==> config.mk <==
export PLATFORM = ihp-sg13g2
export DESIGN_NAME = fifo_sc_param
export DESIGN_NICKNAME = d
export VERILOG_FILES = /design/src/rtl/fifo_sc_param_pkg.sv /design/src/rtl/fifo_sc_ram.sv /design/src/rtl/fifo_sc_param.sv
export SDC_FILE = /design/constraint.sdc
export NUM_CORES = 2
export LEC_CHECK = 0
export BUFFER_PORTS_ARGS = -buffer_cell sg13g2_buf_4
export CORE_MARGIN = 20
export CORE_UTILIZATION = 56
export DETAILED_ROUTE_END_ITERATION = 10
export PLACE_DENSITY = 0.78
export SETUP_SLACK_MARGIN = 0.15
export SKIP_CTS_REPAIR_TIMING = 1
export SLEW_MARGIN = 20
export SYNTH_ARGS = -nofsm -noshare
export SYNTH_HDL_FRONTEND = slang
export SYNTH_SLANG_ARGS = --single-unit
export TNS_END_PERCENT = 20
==> constraint.sdc <==
create_clock -name clk -period 1.97 [get_ports clk]
set_clock_uncertainty 0.1 [all_clocks]
set_input_delay 0.4925 -clock clk [delete_from_list [all_inputs] [get_ports clk]]
set_output_delay 0.4925 -clock clk [all_outputs]
set_load 0.05 [all_outputs]
==> src/rtl/fifo_sc_param_pkg.sv <==
// Shared mode encodings and sizing helper for the single-clock FIFO.
package fifo_sc_param_pkg;

  localparam int FIFO_MODE_STD  = 0;
  localparam int FIFO_MODE_FWFT = 1;

  // Pointers and the fill level carry one extra bit so depth itself is representable.
  function automatic int cnt_width(input int aw);
    return aw + 1;
  endfunction

endpackage

==> src/rtl/fifo_sc_ram.sv <==
// Simple dual-port RAM with registered, enabled read; no reset so it maps to block RAM.
module fifo_sc_ram #(
  parameter int dta_width  = 8,
  parameter int addr_width = 8
) (
  input  logic                  clk,
  input  logic                  we,
  input  logic [addr_width-1:0] waddr,
  input  logic [dta_width-1:0]  wdata,
  input  logic                  re,
  input  logic [addr_width-1:0] raddr,
  output logic [dta_width-1:0]  rdata
);

  logic [dta_width-1:0] mem [0:(1<<addr_width)-1];

  // rdata holds between reads; the FIFO relies on that for its hold behaviour.
  always_ff @(posedge clk) begin
    if (we) mem[waddr] <= wdata;
    if (re) rdata <= mem[raddr];
  end

endmodule

==> src/rtl/fifo_sc_param.sv <==
// Single-clock FIFO with exact registered flags, standard or FWFT read side.
// Defining FIFO_FLUSH_EN adds a synchronous flush input.
module fifo_sc_param
  import fifo_sc_param_pkg::*;
#(
  parameter int dta_width         = 8,
  parameter int addr_width        = 8,
  parameter int prog_full_thresh  = 1,
  parameter int prog_empty_thresh = 1,
  parameter int fwft              = 0
) (
  input  logic                  clk,
  input  logic                  rst,
`ifdef FIFO_FLUSH_EN
  input  logic                  flush,
`endif
  input  logic [dta_width-1:0]  din,
  input  logic                  wr_en,
  output logic                  full,
  output logic                  wr_ack,
  output logic                  overflow,
  output logic                  prog_full,
  output logic [dta_width-1:0]  dout,
  input  logic                  rd_en,
  output logic                  empty,
  output logic                  valid,
  output logic                  underflow,
  output logic                  prog_empty,
  output logic [addr_width:0]   count
);

  localparam int CW    = cnt_width(addr_width);
  localparam int DEPTH = 1 << addr_width;

  logic clr;
`ifdef FIFO_FLUSH_EN
  assign clr = flush;
`else
  assign clr = 1'b0;
`endif

  logic                 hold;
  logic [CW-1:0]        wptr, rptr, cnt_next;
  logic                 wr_acc, rd_acc, ram_re;
  logic [dta_width-1:0] ram_q;

  assign hold     = rst | clr;
  assign wr_acc   = wr_en & ~full & ~hold;
  assign rd_acc   = rd_en & ~empty & ~hold;
  assign cnt_next = count + CW'(wr_acc) - CW'(rd_acc);

  // Flags come from cnt_next so they move in the same cycle as count.
  always_ff @(posedge clk) begin
    if (hold) begin
      wptr       <= '0;
      rptr       <= '0;
      count      <= '0;
      full       <= 1'b0;
      prog_full  <= 1'b0;
      prog_empty <= 1'b1;
    end else begin
      wptr       <= wptr + CW'(wr_acc);
      rptr       <= rptr + CW'(ram_re);
      count      <= cnt_next;
      full       <= (cnt_next == CW'(DEPTH));
      prog_full  <= ((DEPTH - int'(cnt_next)) <= prog_full_thresh);
      prog_empty <= (int'(cnt_next) <= prog_empty_thresh);
    end
  end

  // Handshake status reports the previous cycle; a flush cycle reports nothing.
  always_ff @(posedge clk) begin
    if (rst) begin
      wr_ack    <= 1'b0;
      overflow  <= 1'b0;
      underflow <= 1'b0;
    end else begin
      wr_ack    <= wr_acc;
      overflow  <= wr_en & ~wr_acc & ~clr;
      underflow <= rd_en & ~rd_acc & ~clr;
    end
  end

  fifo_sc_ram #(
    .dta_width (dta_width),
    .addr_width(addr_width)
  ) u_ram (
    .clk  (clk),
    .we   (wr_acc),
    .waddr(wptr[addr_width-1:0]),
    .wdata(din),
    .re   (ram_re),
    .raddr(rptr[addr_width-1:0]),
    .rdata(ram_q)
  );

  if (fwft == FIFO_MODE_FWFT) begin : g_fwft
    // Two-stage prefetch: RAM read register (mid) feeding the visible output register.
    logic                 mid_vld, out_vld, move, issue;
    logic [dta_width-1:0] out_q;

    assign move  = mid_vld & (~out_vld | rd_acc);
    assign issue = (wptr != rptr) & (~mid_vld | move) & ~hold;
    assign ram_re = issue;

    always_ff @(posedge clk) begin
      if (rst) begin
        mid_vld <= 1'b0;
        out_vld <= 1'b0;
        out_q   <= '0;
      end else if (clr) begin
        mid_vld <= 1'b0;
        out_vld <= 1'b0;
      end else begin
        if (issue)     mid_vld <= 1'b1;
        else if (move) mid_vld <= 1'b0;
        if (move) begin
          out_vld <= 1'b1;
          out_q   <= ram_q;
        end else if (rd_acc) begin
          out_vld <= 1'b0;
        end
      end
    end

    assign empty = ~out_vld;
    assign valid = out_vld;
    assign dout  = out_q;
  end else begin : g_std
    // RAM read register is the output; dout_clr masks its unreset contents until the first read.
    logic empty_q, vld_q, dout_clr;

    assign ram_re = rd_acc;

    always_ff @(posedge clk) begin
      if (rst) begin
        empty_q  <= 1'b1;
        vld_q    <= 1'b0;
        dout_clr <= 1'b1;
      end else if (clr) begin
        empty_q  <= 1'b1;
        vld_q    <= 1'b0;
      end else begin
        empty_q <= (cnt_next == '0);
        vld_q   <= rd_acc;
        if (rd_acc) dout_clr <= 1'b0;
      end
    end

    assign empty = empty_q;
    assign valid = vld_q;
    assign dout  = dout_clr ? '0 : ram_q;
  end

endmodule

== Yosys cells after proc, flatten, opt, wreduce, memory -nomap -nowiden ==
Memory sizes are Yosys's and may differ from the RTL's. A register that Yosys moved wholly into a read port is not among the register bits.
Index checks and enable logic that the tools add are counted.
Storage, ports and cells
  memories kept: 1
  register bits after elaboration: 36
  bits of input ports: 12
  logic and storage cells: 36
  output and inout bits: 25
  memory bits (writable): 2048
Memory list
  u_ram.mem: depth 256, bits a word 8, rd ports 1, clocked after Yosys merged registers in 1, write ports 1, RTL line fifo_sc_ram.sv:15  | logic [dta_width-1:0] mem [0:(1<<addr_width)-1];
Cells by class
  bitwise operators: 11
  muxes and demuxes: 3
  $add $sub $neg: 5
  reductions and logical operators: 1
  $lt $le $gt $ge: 2
  eq/ne operators: 1
Operators with widths (number)
  adder 9 x 1 -> 9 bit: 3
  less-or-equal comparator 10 x 2 -> 1 bit (second input constant): 1
  subtractor 9 x 9 -> 10 bit (first input constant): 1
  == test 9 bit (second input constant): 1
  less-or-equal comparator 9 x 1 -> 1 bit (second input constant): 1
  zero test 9 bit: 1
  subtractor 9 x 1 -> 9 bit: 1
  two-way mux 8 bit: 1
  bitwise AND 1 bit: 6
  NOT 1 bit: 5
  two-way mux 1 bit: 2

== Logic depth before layout (Yosys ltp) ==
  word-level depth: 7
  gate-level depth with buffers: 13
  gate-level depth less buffers: 8

== By module ==
A second synthesis with hierarchy kept.
Unflattened totals
  cells, all modules: 6781
  area, all modules: 180851.5 µm²
By module, submodules not included
  fifo_sc_ram: area an instance 177375.4 µm², instances 1, cells an instance 6572
  fifo_sc_param: area an instance 3476.1 µm², instances 1, cells an instance 209

== Worst setup path before layout ==
No wires, ideal clock.
  path kind: input to register
  from: in wr_en
  to: mem u_ram.mem[255][0]
  stages on the path: 12
  setup time: 122 ps
  data required time: 1748 ps
  buffers on the path: 5
  data arrival time: 1707 ps
  path slack: 41 ps
  cells stage by stage: nor2b_2 and2_1 buf_8 and3_1 buf_4 nand3_1 buf_4 or2_1 buf_2 nor2_1 buf_4 mux2_1
Between the ends
  longest elaborated chain between the ends: 4
RTL lines
  from (decl): RTL line fifo_sc_param.sv:18  | input logic wr_en,
  bitwise AND 1 bit (2 in series): RTL line fifo_sc_param.sv:48  | assign wr_acc = wr_en & ~full & ~hold;
  two-way mux 1 bit: RTL line fifo_sc_ram.sv:19  | if (we) mem[waddr] <= wdata;
  two-way mux 1 bit (implied by the code): RTL line fifo_sc_ram.sv:19
  to (decl): RTL line fifo_sc_ram.sv:15
No other way between the ends.

==> results.txt <==
DRT antenna net count = 0
DP Area = 204000 sq um
Worst skew pair latency = 460 ps
Seq/Total Area, Yosys = 57.2%
Wl on Metal2 = 201000 um
CTS tree = built
Max rail drop VDD = 11.6 mV
Max frequency = 449 MHz
Nets = 9865
Sequence of cells on the critical path = buf_8 > buf_16 > buf_16 > buf_8 > buf_4 > nand2b_1 > o21ai_1 > a221oi_1 > a22oi_1 > or3_1 > nand4_1 > buf_4 > nor4_2 > buf_2 > a22oi_1
Post-synthesis instance total = 6709
Synth Register Bits = 2090
Core area = 316000 sq um
Crit path required time = 2190 ps
Input/output buffers = 36
Clock Sink Count = 2090
Status = finished, violations left
Worst Path Class, Setup = flip-flop to flip-flop
Vias in the first global route = 66.6k
DRC = 0
Row count = 148
Post-synth top flop = dfrbpq_1
Worst slew pin tran = 452 ps
Leakage = 7750 nW
Mapped Avg Cell Area = 26.7 sq um
Setup ws final = -256 ps
Area of the die = 366000 sq um
Pre-antenna DRT Iters = 5
CTS Buf Count = 343
Hold WS = 167 ps
CP Launch Type = flip-flop
Non-Filler Cell Area, Final = 222000 sq um
GPL Wtd Cong = 0.547
Initial DRC Count = 4402
P&R area growth vs syn = 24.3%
Routed vias = 63.1k
Mapped cell area = 179000 sq um
RSZ-0062 raised after global routing = true
First-pass GRT wire length = 572000 um
Tmin final = 2230 ps
Setup-failing EPs final = 8
Largest net degree at the start of global routing = 17
Tap cells = 0
R2r setup slk = -260 ps
Failing checks = max-fanout violations, negative setup slack
Fraction of layout cells with a size suffix above 1 = 13.8%
Slowest-stage cell, CP = nand4_1
HP Class = primary input to flip-flop
Total track usage = 13.6%
Yosys warns = 1
Metal3 wire length = 180000 um
WL per Instance = 40.7 um
Total grt overflow = 0
Max-fanout violation count = 2
Final Hold Viols = 0
Initial antenna violation count = 5
CTS root buf = buf_16
Initial Util = 56.6%
CTS H-tree lvls = 6
Critical path arrival = 2450 ps
Final Non-Filler Cells = 9871
Final Max Slew Viols = 0
Die W = 605 um
Final Power = 0.101 W
Critical Path End Type = flip-flop
Slowest stage delay, CP = 250 ps
Max-Cap Viols = 0
Routed vias/inst = 6.39
Clock buffer depth = 4
Die height = 605 um
Final period utilization = 113%
Slew Limit Headroom = 82.0%
Detail Placement HPWL = 303000 um
Clock transition at path regs = 30 ps
Crit Path Max Fanout = 8
I/O pin count = 37
WL Metal4 = 19000 um
Cell variety after synth = 41
Worst slack at placement = -553 ps
Inst Count DP = 9478
Drt total wl = 401000 um
Pwr Density = 456 nW/um^2
[synthesized netlist by cell type, types with 28 or more instances]
library cell | number | area (sq um)
nor2_1 | 138 | 1000
a221oi_1 | 63 | 914
buf_1 | 301 | 2180
dfrbpq_1 | 2090 | 102000
mux4_1 | 509 | 19400
o21ai_1 | 177 | 1610
mux2_1 | 2096 | 38000
nand3_1 | 44 | 399
nor2b_1 | 68 | 617
buf_8 | 28 | 660
nand2b_1 | 126 | 1140
buf_2 | 306 | 2780
a21oi_1 | 59 | 535
nand2_1 | 292 | 2120
buf_4 | 178 | 2580
a22oi_1 | 54 | 586
[routing by layer]
layer / up-vias / track usage (%) / share of wire, %
Metal2: 30249 / 32.0 / 50
Metal3: 1970 / 22.5 / 45
Metal4: 60 / 0.968 / 4.7
Metal5: - / 0.0629 / 0.21
Metal1: 30815 / - / -
[critical path: cells and delay by family (launching register included)]
kind,cells,cell delay (ps)
buffers and inverters,7,760
AND/OR/NAND/NOR,4,630
AO/OA/AOI/OAI,4,400
flip-flops,1,200
[power by group]
group | switching, W | internal (W) | total (W)
Clock | 0.0133 | 0.0267 | 0.0400
Sequential | 0.000111 | 0.0578 | 0.0580
Combinational | 0.00203 | 0.00135 | 0.00337
[through the flow]
stage               util [%]  TNS (ps)
global route            70.4     -1950
floorplan                  -         0
finish                  70.4     -1150
CTS                     69.8     -5150
detailed placement      64.6   -234980
global placement        64.6   -172360
[worst paths after layout]
check | from | endpoint | depth (start not counted)
worst max register to register | rptr[2]$_SDFF_PP0_ | u_ram.rdata[1]$_DFFE_PP_ | 15
worst max-delay path | rptr[2]$_SDFF_PP0_ | u_ram.rdata[1]$_DFFE_PP_ | 15
worst min register to register | u_ram.rdata[0]$_DFFE_PP_ | u_ram.rdata[0]$_DFFE_PP_ | 2
worst min-delay path | wr_en | overflow$_SDFF_PP0_ | 3
[final cells by class]
type | instances | area, sq um
flip-flops and latches | 2090 | 102000
fillers | 12179 | 93600
multi-input cells | 3786 | 68600
repair buffers | 1524 | 19800
clock buffers | 362 | 16400
tie cells | 2090 | 15200
inverters | 18 | 111
diodes | 1 | 5.44
[kinds of logic after synthesis]
logic type      count (synthesis)  synth area share [%]
simple gates                  791                  3.68
xor+xnor                       25                 0.203
flops                        2090                  57.2
compound gates                364                  2.11
buf+inv                       832                  4.67
other cells                     1               0.00406
mux                          2606                  32.1
[sequential cells by signal, indices dropped and copies added, names as in the netlist]
register / count
underflow: 1
overflow: 1
prog_full: 1
valid: 1
wptr: 8
wr_ack: 1
u_ram.rdata: 8
count: 9
rptr: 8
prog_empty: 1
g_std.dout_clr: 1
empty: 1
u_ram.mem: 2048
full: 1
[cell usage in the layout (no fill, tap or decap), drive strengths merged, types with 3 or more instances in the layout]
cell type and instances:
nor3 29, tiehi 2090, a21oi 59, xnor2 20, mux4 509, nand4 13
inv 18, a221oi 63, a21o 11, dfrbpq 2090, buf 1884, or2 10
and2 27, o21ai 177, nand2b 129, nand3 44, a22oi 54, and3 13
xor2 5, mux2 2097, nor4 19, nand2 292, nor2b 69, nor2 138
and4 3
Power figures use the tool's default switching activity.
